`src/rtl/pwl_act_pkg.sv`:
```
// rtl/pwl_act_pkg.sv - shared constants and default PWL coefficient tables for pwl_act_pipe
package pwl_act_pkg;

  localparam int DEF_WIDTH   = 16;
  localparam int DEF_FP      = 12;
  localparam int DEF_SEGS    = 8;
  localparam int DEF_BP_STEP = 6144;
  localparam int DEF_LANES   = 4;
  localparam int DEF_TAGW    = 4;

  localparam logic MODE_SIGMOID = 1'b0;
  localparam logic MODE_TANH    = 1'b1;

  localparam int ONE = 1 << DEF_FP;

  // Coefficient address layout: {mode, seg, is_icpt}
  localparam int DEF_SEGW   = (DEF_SEGS / 2 > 1) ? $clog2(DEF_SEGS / 2) : 1;
  localparam int COEF_ADDRW = DEF_SEGW + 2;

  function automatic int def_coef(input logic mode, input int seg, input logic is_icpt);
    case ({mode, is_icpt})
      2'b00: case (seg) 0: return 867;  1: return 369;  2: return 99;   3: return 23;   default: return 0; endcase
      2'b01: case (seg) 0: return 2048; 1: return 2796; 2: return 3603; 3: return 3946; default: return 0; endcase
      2'b10: case (seg) 0: return 2472; 1: return 246;  2: return 13;   3: return 1;    default: return 0; endcase
      default: case (seg) 0: return 0;  1: return 3339; 2: return 4037; 3: return 4094; default: return 0; endcase
    endcase
  endfunction

endpackage

```
`src/rtl/pwl_act_pipe_if.sv`:
```
// rtl/pwl_act_pipe_if.sv - beat handshake bundle for pwl_act_pipe
// Coefficient write signals exist only when PWL_COEF_LOAD_EN is defined.
interface pwl_act_pipe_if
  import pwl_act_pkg::*;
#(
  parameter int WIDTH = DEF_WIDTH,
  parameter int LANES = DEF_LANES,
  parameter int TAGW  = DEF_TAGW
);

  logic                   in_valid;
  logic                   in_ready;
  logic                   in_mode;
  logic [TAGW-1:0]        in_tag;
  logic [LANES*WIDTH-1:0] in_x;
  logic                   out_valid;
  logic                   out_ready;
  logic [TAGW-1:0]        out_tag;
  logic [LANES*WIDTH-1:0] out_y;

`ifdef PWL_COEF_LOAD_EN
  logic                  coef_we;
  logic [COEF_ADDRW-1:0] coef_addr;
  logic [WIDTH-1:0]      coef_wdata;
  logic                  coef_ack;

  modport master (
    output in_valid, in_mode, in_tag, in_x, out_ready, coef_we, coef_addr, coef_wdata,
    input  in_ready, out_valid, out_tag, out_y, coef_ack
  );
  modport slave (
    input  in_valid, in_mode, in_tag, in_x, out_ready, coef_we, coef_addr, coef_wdata,
    output in_ready, out_valid, out_tag, out_y, coef_ack
  );
`else
  modport master (
    output in_valid, in_mode, in_tag, in_x, out_ready,
    input  in_ready, out_valid, out_tag, out_y
  );
  modport slave (
    input  in_valid, in_mode, in_tag, in_x, out_ready,
    output in_ready, out_valid, out_tag, out_y
  );
`endif

endinterface

```
`src/rtl/pwl_act_lane.sv`:
```
// rtl/pwl_act_lane.sv - one lane of the PWL activation datapath
// Fold to |x|, segment slope multiply, intercept add, symmetry restore and clamp.
module pwl_act_lane
  import pwl_act_pkg::*;
#(
  parameter int WIDTH   = DEF_WIDTH,
  parameter int FP      = DEF_FP,
  parameter int SEGS    = DEF_SEGS,
  parameter int BP_STEP = DEF_BP_STEP
) (
  input  logic                    clk,
  input  logic                    rst,
  input  logic                    i_en,
  input  logic signed [WIDTH-1:0] i_x,
  input  logic                    i_mode1,
  input  logic                    i_mode2,
  input  logic                    i_mode3,
  input  logic [SEGS*WIDTH-1:0]   i_slope,
  input  logic [SEGS*WIDTH-1:0]   i_icpt,
  output logic signed [WIDTH-1:0] o_y
);

  localparam int HALF = SEGS / 2;
  localparam int SEGW = (HALF > 1) ? $clog2(HALF) : 1;
  localparam int PW   = 2 * WIDTH;
  localparam int XMAX = BP_STEP * HALF;
  localparam logic [WIDTH-1:0]     MIN_X  = {1'b1, {(WIDTH-1){1'b0}}};
  localparam logic [WIDTH-1:0]     MAX_A  = {1'b0, {(WIDTH-1){1'b1}}};
  localparam logic signed [PW-1:0] ONE_P  = PW'(1 << FP);
  localparam logic signed [PW-1:0] NONE_P = -ONE_P;

  logic [WIDTH-1:0]         w_a;
  logic                     w_neg;
  logic                     w_sat;
  logic [SEGW-1:0]          w_seg;
  logic signed [WIDTH-1:0]  w_slope;
  logic signed [WIDTH-1:0]  w_icpt;
  logic signed [PW-1:0]     w_p;
  logic signed [PW-1:0]     w_f;
  logic signed [PW-1:0]     w_y;

  logic [WIDTH-1:0]         r1_a;
  logic                     r1_neg;
  logic                     r1_sat;
  logic [SEGW-1:0]          r1_seg;
  logic signed [PW-1:0]     r2_p;
  logic                     r2_neg;
  logic                     r2_sat;
  logic [SEGW-1:0]          r2_seg;
  logic signed [PW-1:0]     r3_f;
  logic                     r3_neg;
  logic signed [WIDTH-1:0]  r4_y;

  // Most-negative input has no positive twin, so it saturates to the largest magnitude.
  always_comb begin
    w_neg = i_x[WIDTH-1];
    if (i_x == MIN_X)
      w_a = MAX_A;
    else if (w_neg)
      w_a = ~i_x + WIDTH'(1);
    else
      w_a = i_x;
    w_sat = (32'(w_a) >= 32'(XMAX));
    w_seg = '0;
    for (int k = 1; k < HALF; k++) begin
      if (32'(w_a) >= 32'(k * BP_STEP))
        w_seg = SEGW'(k);
    end
  end

  always_comb begin
    w_slope = i_slope[(int'(i_mode1) * HALF + int'(r1_seg)) * WIDTH +: WIDTH];
    w_p     = PW'($signed(r1_a)) * PW'(w_slope);
  end

  always_comb begin
    w_icpt = i_icpt[(int'(i_mode2) * HALF + int'(r2_seg)) * WIDTH +: WIDTH];
    w_f    = r2_sat ? ONE_P : (r2_p >>> FP) + PW'(w_icpt);
  end

  always_comb begin
    if (!r3_neg)
      w_y = r3_f;
    else if (i_mode3 == MODE_SIGMOID)
      w_y = ONE_P - r3_f;
    else
      w_y = -r3_f;
    if (w_y > ONE_P)
      w_y = ONE_P;
    else if (w_y < NONE_P)
      w_y = NONE_P;
  end

  always_ff @(posedge clk or posedge rst) begin
    if (rst) begin
      r1_a   <= '0;
      r1_neg <= 1'b0;
      r1_sat <= 1'b0;
      r1_seg <= '0;
      r2_p   <= '0;
      r2_neg <= 1'b0;
      r2_sat <= 1'b0;
      r2_seg <= '0;
      r3_f   <= '0;
      r3_neg <= 1'b0;
      r4_y   <= '0;
    end else if (i_en) begin
      r1_a   <= w_a;
      r1_neg <= w_neg;
      r1_sat <= w_sat;
      r1_seg <= w_seg;
      r2_p   <= w_p;
      r2_neg <= r1_neg;
      r2_sat <= r1_sat;
      r2_seg <= r1_seg;
      r3_f   <= w_f;
      r3_neg <= r2_neg;
      r4_y   <= WIDTH'(w_y);
    end
  end

  assign o_y = r4_y;

endmodule

```
`src/rtl/pwl_act_pipe.sv`:
```
// rtl/pwl_act_pipe.sv - multi-lane PWL sigmoid/tanh pipeline with valid/ready flow control
// Optional runtime coefficient registers under PWL_COEF_LOAD_EN.
module pwl_act_pipe
  import pwl_act_pkg::*;
#(
  parameter int WIDTH   = DEF_WIDTH,
  parameter int FP      = DEF_FP,
  parameter int SEGS    = DEF_SEGS,
  parameter int BP_STEP = DEF_BP_STEP,
  parameter int LANES   = DEF_LANES,
  parameter int TAGW    = DEF_TAGW
) (
  input  logic          clk,
  input  logic          rst,
  pwl_act_pipe_if.slave bus
);

  localparam int HALF = SEGS / 2;
  localparam int SEGW = (HALF > 1) ? $clog2(HALF) : 1;

  logic                   w_en;
  logic [SEGS*WIDTH-1:0]  w_slope_tbl;
  logic [SEGS*WIDTH-1:0]  w_icpt_tbl;
  logic [LANES*WIDTH-1:0] w_y;

  logic                   r_v0, r_v1, r_v2, r_v3, r_out_valid;
  logic                   r_mode0, r_mode1, r_mode2, r_mode3;
  logic [TAGW-1:0]        r_tag0, r_tag1, r_tag2, r_tag3, r_out_tag;
  logic [LANES*WIDTH-1:0] r_x0;

  assign w_en          = !r_out_valid || bus.out_ready;
  assign bus.in_ready  = w_en;
  assign bus.out_valid = r_out_valid;
  assign bus.out_tag   = r_out_tag;
  assign bus.out_y     = w_y;

  // Capture stage ahead of S1 gives accept-to-output latency of four edges.
  always_ff @(posedge clk or posedge rst) begin
    if (rst) begin
      r_v0        <= 1'b0;
      r_v1        <= 1'b0;
      r_v2        <= 1'b0;
      r_v3        <= 1'b0;
      r_out_valid <= 1'b0;
      r_mode0     <= MODE_SIGMOID;
      r_mode1     <= MODE_SIGMOID;
      r_mode2     <= MODE_SIGMOID;
      r_mode3     <= MODE_SIGMOID;
      r_tag0      <= '0;
      r_tag1      <= '0;
      r_tag2      <= '0;
      r_tag3      <= '0;
      r_out_tag   <= '0;
      r_x0        <= '0;
    end else if (w_en) begin
      r_v0        <= bus.in_valid;
      r_v1        <= r_v0;
      r_v2        <= r_v1;
      r_v3        <= r_v2;
      r_out_valid <= r_v3;
      r_mode0     <= bus.in_mode;
      r_mode1     <= r_mode0;
      r_mode2     <= r_mode1;
      r_mode3     <= r_mode2;
      r_tag0      <= bus.in_tag;
      r_tag1      <= r_tag0;
      r_tag2      <= r_tag1;
      r_tag3      <= r_tag2;
      r_out_tag   <= r_tag3;
      r_x0        <= bus.in_x;
    end
  end

`ifdef PWL_COEF_LOAD_EN
  logic [WIDTH-1:0] r_slope [SEGS];
  logic [WIDTH-1:0] r_icpt  [SEGS];
  logic             r_coef_ack;
  logic             w_idle;
  logic             w_coef_wr;
  logic [SEGW:0]    w_cidx;

  // Writes are only safe when no beat could observe a half-updated table.
  assign w_idle    = !(r_v0 || r_v1 || r_v2 || r_v3 || r_out_valid || bus.in_valid);
  assign w_coef_wr = bus.coef_we && w_idle;
  assign w_cidx    = bus.coef_addr[SEGW+1:1];
  assign bus.coef_ack = r_coef_ack;

  always_ff @(posedge clk or posedge rst) begin
    if (rst) begin
      r_coef_ack <= 1'b0;
      for (int i = 0; i < SEGS; i++) begin
        r_slope[i] <= WIDTH'(def_coef(i >= HALF, i % HALF, 1'b0));
        r_icpt[i]  <= WIDTH'(def_coef(i >= HALF, i % HALF, 1'b1));
      end
    end else begin
      r_coef_ack <= w_coef_wr;
      if (w_coef_wr) begin
        if (bus.coef_addr[0])
          r_icpt[w_cidx] <= bus.coef_wdata;
        else
          r_slope[w_cidx] <= bus.coef_wdata;
      end
    end
  end

  always_comb begin
    w_slope_tbl = '0;
    w_icpt_tbl  = '0;
    for (int i = 0; i < SEGS; i++) begin
      w_slope_tbl[i*WIDTH +: WIDTH] = r_slope[i];
      w_icpt_tbl[i*WIDTH +: WIDTH]  = r_icpt[i];
    end
  end
`else
  always_comb begin
    w_slope_tbl = '0;
    w_icpt_tbl  = '0;
    for (int i = 0; i < SEGS; i++) begin
      w_slope_tbl[i*WIDTH +: WIDTH] = WIDTH'(def_coef(i >= HALF, i % HALF, 1'b0));
      w_icpt_tbl[i*WIDTH +: WIDTH]  = WIDTH'(def_coef(i >= HALF, i % HALF, 1'b1));
    end
  end
`endif

  for (genvar k = 0; k < LANES; k++) begin : g_lane
    pwl_act_lane #(
      .WIDTH   (WIDTH),
      .FP      (FP),
      .SEGS    (SEGS),
      .BP_STEP (BP_STEP)
    ) u_lane (
      .clk     (clk),
      .rst     (rst),
      .i_en    (w_en),
      .i_x     (r_x0[k*WIDTH +: WIDTH]),
      .i_mode1 (r_mode1),
      .i_mode2 (r_mode2),
      .i_mode3 (r_mode3),
      .i_slope (w_slope_tbl),
      .i_icpt  (w_icpt_tbl),
      .o_y     (w_y[k*WIDTH +: WIDTH])
    );
  end

endmodule

```
`src/flat_wrapper.sv`:
```
// flat-port wrapper written by rule: the top's interface ports become plain ports
module pwl_act_pipe_flat import pwl_act_pkg::*;
#(
  parameter int WIDTH   = DEF_WIDTH,
  parameter int FP      = DEF_FP,
  parameter int SEGS    = DEF_SEGS,
  parameter int BP_STEP = DEF_BP_STEP,
  parameter int LANES   = DEF_LANES,
  parameter int TAGW    = DEF_TAGW
)
  (clk, rst, bus_in_valid, bus_in_mode, bus_in_tag, bus_in_x, bus_out_ready, bus_in_ready, bus_out_valid, bus_out_tag, bus_out_y);
  pwl_act_pipe_if #(.WIDTH(WIDTH), .LANES(LANES), .TAGW(TAGW)) bus_i ();
  input  logic clk;
  input  logic rst;
  input wire logic [$bits(bus_i.in_valid)-1:0] bus_in_valid;
  input wire logic [$bits(bus_i.in_mode)-1:0] bus_in_mode;
  input wire logic [$bits(bus_i.in_tag)-1:0] bus_in_tag;
  input wire logic [$bits(bus_i.in_x)-1:0] bus_in_x;
  input wire logic [$bits(bus_i.out_ready)-1:0] bus_out_ready;
  output wire logic [$bits(bus_i.in_ready)-1:0] bus_in_ready;
  output wire logic [$bits(bus_i.out_valid)-1:0] bus_out_valid;
  output wire logic [$bits(bus_i.out_tag)-1:0] bus_out_tag;
  output wire logic [$bits(bus_i.out_y)-1:0] bus_out_y;
  assign bus_i.in_valid = bus_in_valid;
  assign bus_i.in_mode = bus_in_mode;
  assign bus_i.in_tag = bus_in_tag;
  assign bus_i.in_x = bus_in_x;
  assign bus_i.out_ready = bus_out_ready;
  assign bus_in_ready = bus_i.in_ready;
  assign bus_out_valid = bus_i.out_valid;
  assign bus_out_tag = bus_i.out_tag;
  assign bus_out_y = bus_i.out_y;
  pwl_act_pipe #(.WIDTH(WIDTH), .FP(FP), .SEGS(SEGS), .BP_STEP(BP_STEP), .LANES(LANES), .TAGW(TAGW)) u_core (.clk(clk), .rst(rst), .bus(bus_i));
endmodule
```
`config.mk`:
```
export PLATFORM = asap7
export DESIGN_NAME = pwl_act_pipe_flat
export DESIGN_NICKNAME = d
export VERILOG_FILES = /design/src/rtl/pwl_act_pkg.sv /design/src/rtl/pwl_act_pipe_if.sv /design/src/rtl/pwl_act_lane.sv /design/src/rtl/pwl_act_pipe.sv /design/src/flat_wrapper.sv
export SDC_FILE = /design/constraint.sdc
export NUM_CORES = 2
export LEC_CHECK = 0
export BUFFER_PORTS_ARGS = -buffer_cell BUFx2_ASAP7_75t_R
export CAP_MARGIN = 40
export CORE_ASPECT_RATIO = 1.25
export CORE_MARGIN = 1.2
export CORE_UTILIZATION = 40
export CORNER = TC
export DETAILED_ROUTE_END_ITERATION = 12
export PLACE_DENSITY = 0.64
export SYNTH_ARGS = -nofsm -noshare
export SYNTH_HDL_FRONTEND = slang
export SYNTH_SLANG_ARGS = --single-unit
```
`constraint.sdc`:
```
# times in ps, capacitances in fF
create_clock -name clk -period 1400 [get_ports clk]
set_input_delay 280 -clock clk [delete_from_list [all_inputs] [get_ports clk]]
set_output_delay 280 -clock clk [all_outputs]
set_load 2 [all_outputs]
```
==> impl_metrics.prom <==
# TYPE chip_impl_metric gauge
chip_impl_metric{name="average_size_of_a_mapped_cell",unit="um^2"} 0.122
chip_impl_metric{name="grt_usage",unit="%"} 8.64
chip_impl_metric{name="global_route_wire_length_before_repair",unit="um"} 21800
chip_impl_info{name="ys_top_cells_by_area",value="DFFASRHQNx1_ASAP7_75t_R (21%), FAx1_ASAP7_75t_R (16%), NOR2x1_ASAP7_75t_R (9.0%)"} 1
chip_impl_metric{name="fp.coreArea",unit="um^2"} 1670
chip_impl_metric{name="port_buffer_count",unit=""} 142
chip_impl_metric{name="layout_worst_path_cycle_share",unit="%"} 83.2
chip_impl_metric{name="cts.reportedPaths.clkPinSlew",unit="ps"} 17
chip_impl_metric{name="postRouteAntennaNets",unit=""} 0
chip_impl_info{name="kind_of_path_behind_the_tightest_hold_check",value="flop to flop"} 1
chip_impl_metric{name="clock_tree.htree_level_count",unit=""} 1
chip_impl_metric{name="count_of_vias_placed_by_the_detailed_router",unit=""} 44900
chip_impl_metric{name="tns",unit="ps"} 0
chip_impl_metric{name="insertedDiodeCount",unit=""} 0
chip_impl_metric{name="worst_clk_skew",unit="ps"} 12.8
chip_impl_info{name="hold_path_startpoint",value="u_core.r_tag1[0]"} 1
chip_impl_metric{name="vias_per_cell",unit=""} 7.15
chip_impl_metric{name="timing.slew.headroom",unit="%"} 11.1
chip_impl_info{name="setup_repair_after_global_routing_missed_its_margin",value="false"} 1
chip_impl_metric{name="clock_tree.buffer_depth",unit=""} 3
chip_impl_metric{name="routed_wire_length_per_instance",unit="um"} 2.16
chip_impl_metric{name="critical_path_arrival",unit="ps"} 1228
chip_impl_metric{name="routabilityCongestion",unit=""} 0.590
chip_impl_metric{name="synth-seq-cells",unit=""} 378
chip_impl_info{name="cts-root-buf",value="BUFx16f_ASAP7_75t_R"} 1
chip_impl_info{name="critical_path.endpoint_type",value="flop"} 1
chip_impl_metric{name="drv_cap",unit=""} 0
chip_impl_metric{name="io_pins",unit=""} 143
chip_impl_metric{name="areaGrowthSynthToFinish",unit="%"} 5.13
chip_impl_metric{name="final-hold-violation-count",unit=""} 0
chip_impl_metric{name="num-nets-final",unit=""} 6429
chip_impl_info{name="synth_top_flop_cell",value="DFFASRHQNx1_ASAP7_75t_R"} 1
chip_impl_metric{name="die_area",unit="um^2"} 1890
chip_impl_metric{name="wl_m2",unit="um"} 5030
chip_impl_metric{name="std_cell_rows",unit=""} 169
chip_impl_metric{name="critical_path.max_fanout",unit=""} 88
chip_impl_info{name="synthDominantAreaCellType",value="DFFASRHQNx1_ASAP7_75t_R"} 1
chip_impl_metric{name="syn-cell-area",unit="um^2"} 673
chip_impl_metric{name="wl_m4",unit="um"} 1060
chip_impl_metric{name="drt-pass1-iter-count",unit=""} 6
chip_impl_metric{name="area_share_of_the_leading_cell_type_in_the_synthesized_netlist",unit="%"} 21.3
chip_impl_metric{name="floorplan.initialDensity",unit="%"} 40.3
chip_impl_metric{name="worst-slew-pin-transition",unit="ps"} 284
chip_impl_info{name="synth.most_common_cell",value="INVx1_ASAP7_75t_R"} 1
chip_impl_metric{name="cts_buffers",unit=""} 25
chip_impl_info{name="most_instantiated_cells_after_synthesis",value="INVx1_ASAP7_75t_R (964), NOR2x1_ASAP7_75t_R (693), FAx1_ASAP7_75t_R (522)"} 1
chip_impl_metric{name="drv_slew",unit=""} 0
chip_impl_metric{name="setup_viol_count_final",unit=""} 0
chip_impl_metric{name="place.detailed.hpwl",unit="um"} 10700
chip_impl_metric{name="grt_max_degree",unit=""} 134
chip_impl_metric{name="hold_buffers",unit=""} 0
chip_impl_metric{name="synth_instances",unit=""} 5523
chip_impl_info{name="topRoutingLayerUsed",value="M6"} 1
chip_impl_metric{name="final.min_clock_period",unit="ps"} 1164
chip_impl_info{name="critical_path.reg2reg.startpoint",value="u_core.r_mode1"} 1
chip_impl_metric{name="cts_repair_resize_count",unit=""} 0
chip_impl_metric{name="horizontal_die_dimension",unit="um"} 39.1
chip_impl_info{name="cp-startpoint",value="u_core.r_mode1"} 1
chip_impl_metric{name="grt-ovfl-total",unit=""} 0
chip_impl_metric{name="worst_slack",unit="ps"} 236
chip_impl_metric{name="yosysWarnings",unit=""} 1
chip_impl_metric{name="post-place-ws",unit="ps"} 243
chip_impl_info{name="critPathKind",value="flop to flop"} 1
chip_impl_metric{name="number_of_global_route_vias_before_repair",unit=""} 42400
chip_impl_metric{name="post_route_cells_drive_above_1_share",unit="%"} 26.6
chip_impl_metric{name="timing.critical_path.required",unit="ps"} 1464
chip_impl_metric{name="ys_seq_area_share",unit="%"} 21.3
chip_impl_info{name="timing.critical_path.from_type",value="flop"} 1
chip_impl_metric{name="wirelength",unit="um"} 13600
chip_impl_metric{name="synth_cell_type_count",unit=""} 49
chip_impl_metric{name="drt_first_iter_violations",unit=""} 1173
chip_impl_metric{name="clkSinkCount",unit=""} 378
chip_impl_metric{name="post-cts-setup-buffer-count",unit=""} 0
chip_impl_info{name="tritoncts",value="done"} 1
chip_impl_metric{name="final.fill_count",unit=""} 8560
chip_impl_metric{name="die_height",unit="um"} 48.3
chip_impl_metric{name="postSynth.asyncResetShare",unit="%"} 100
chip_impl_metric{name="clkLatencyLatePin",unit="ps"} 90
chip_impl_metric{name="timing.fmax",unit="MHz"} 859
chip_impl_info{name="result_of_the_run",value="finished clean"} 1
chip_impl_metric{name="wl_m3",unit="um"} 7300
chip_impl_metric{name="post-route-drc-count",unit=""} 0
layout by cell type (no fill, tap or decap), types with 9 or more instances in the layout:
master,n
FAx1_ASAP7_75t_R,522
TIEHIx1_ASAP7_75t_R,389
BUFx24_ASAP7_75t_R,22
OR3x1_ASAP7_75t_R,200
BUFx3_ASAP7_75t_R,19
XNOR2x2_ASAP7_75t_R,321
OAI22x1_ASAP7_75t_R,43
AOI22x1_ASAP7_75t_R,55
NOR2x1_ASAP7_75t_R,693
DFFASRHQNx1_ASAP7_75t_R,378
AOI21x1_ASAP7_75t_R,64
AOI211x1_ASAP7_75t_R,9
AO22x1_ASAP7_75t_R,11
OAI21x1_ASAP7_75t_R,65
INVx1_ASAP7_75t_R,961
AND4x1_ASAP7_75t_R,29
OR2x2_ASAP7_75t_R,158
AND3x1_ASAP7_75t_R,171
OR4x1_ASAP7_75t_R,31
AO21x1_ASAP7_75t_R,335
MAJx2_ASAP7_75t_R,112
XOR2x2_ASAP7_75t_R,125
OA21x2_ASAP7_75t_R,246
AND5x1_ASAP7_75t_R,18
AO221x1_ASAP7_75t_R,21
OA22x2_ASAP7_75t_R,18
TIELOx1_ASAP7_75t_R,66
AO32x1_ASAP7_75t_R,18
OA31x2_ASAP7_75t_R,21
BUFx2_ASAP7_75t_R,148
OA211x2_ASAP7_75t_R,75
NAND2x1_ASAP7_75t_R,188
AND2x2_ASAP7_75t_R,235
cell type report:
cell class	instances	area (um^2)	area share, %
inverters	965	42.3	5.98
well taps	423	12.3	1.74
flip-flops and latches	378	143	20.3
tie cells	455	19.9	2.81
multi-input cells	3838	462	65.3
clock buffers	35	11.8	1.67
clock inverters	10	1.56	0.221
repair buffers	171	13.9	1.97
per-layer routing:
layer | global-route usage, % | up-vias
M1 | - | 16500
M2 | 20.3 | 26200
M3 | 19.2 | 2079
M4 | 1.21 | 134
M5 | 0.902 | 2
M6 | 0 | 0
M7 | 0 | -
cells by family (layout without fill, tap and decap cells):
family / Yosys count / after routing / synth area share [%]
buf+inv: 1305 / 1181 / 10.0
other cells: 2 / 455 / 0.0130
fa+ha+maj: 634 / 634 / 18.0
compound gates: 1006 / 1006 / 16.8
xor+xnor: 448 / 448 / 10.7
flops: 378 / 378 / 21.3
simple gates: 1750 / 1750 / 23.2
flip-flops by register name (all words and copies together) (netlist names), 4 cells and up:
register                     flops
u_core.bus.out_tag               4
u_core.g_lane.u_lane.o_y        56
u_core.g_lane.u_lane.r1_a       60
u_core.g_lane.u_lane.r1_neg      4
u_core.g_lane.u_lane.r1_sat      4
u_core.g_lane.u_lane.r1_seg      8
u_core.g_lane.u_lane.r2_neg      4
u_core.g_lane.u_lane.r2_p       60
u_core.g_lane.u_lane.r2_sat      4
u_core.g_lane.u_lane.r2_seg      8
u_core.g_lane.u_lane.r3_f       73
u_core.g_lane.u_lane.r3_neg      4
u_core.r_tag0                    4
u_core.r_tag1                    4
u_core.r_tag2                    4
u_core.r_tag3                    4
u_core.r_x0                     64
path summary, 6_finish.rpt:
check | to | depth (start not counted) | slack, ps
max | u_core.g_lane[2].u_lane.r2_p[25] | 26 | 236
min | u_core.r_tag2[0] | 1 | 52
max reg2reg | u_core.g_lane[2].u_lane.r2_p[25] | 26 | 236
min reg2reg | u_core.r_tag2[0] | 1 | 52
max in group asynchronous | u_core.g_lane[0].u_lane.r1_a[4] | 4 | 894
min in group asynchronous | u_core.r_x0[63] | 2 | 212
through the flow:
stage	std cells	hold WS, ps	cell area (um^2)	util [%]
6_report	6275	52.1	707	42.3
5_1_grt	6275	54.6	707	42.3
4_1_cts	6274	51.5	707	42.3
3_5_place_dp	6229	54.2	694	41.5
3_3_place_gp	6228	54.9	694	41.5
2_1_floorplan	5976	53.2	693	-
critical path, cell delays in order, from the launching register on:
cell	delay, ps
DFFASRHQNx1_ASAP7_75t_R	72
BUFx10_ASAP7_75t_R	44
NAND2x1_ASAP7_75t_R	103
AND2x2_ASAP7_75t_R	73
NOR2x1_ASAP7_75t_R	31
FAx1_ASAP7_75t_R	53
INVx1_ASAP7_75t_R	21
FAx1_ASAP7_75t_R	44
INVx1_ASAP7_75t_R	19
FAx1_ASAP7_75t_R	41
INVx1_ASAP7_75t_R	18
FAx1_ASAP7_75t_R	40
INVx1_ASAP7_75t_R	20
FAx1_ASAP7_75t_R	39
INVx1_ASAP7_75t_R	20
FAx1_ASAP7_75t_R	118
XOR2x2_ASAP7_75t_R	59
NAND2x1_ASAP7_75t_R	15
OA21x2_ASAP7_75t_R	26
OA31x2_ASAP7_75t_R	27
MAJx2_ASAP7_75t_R	28
AO21x1_ASAP7_75t_R	22
AO21x1_ASAP7_75t_R	22
MAJx2_ASAP7_75t_R	29
MAJx2_ASAP7_75t_R	29
XOR2x2_ASAP7_75t_R	33
AO21x1_ASAP7_75t_R	18
Power is not shown: default switching activity piles up to over one toggle a cycle in this logic, so the estimate is an artifact.
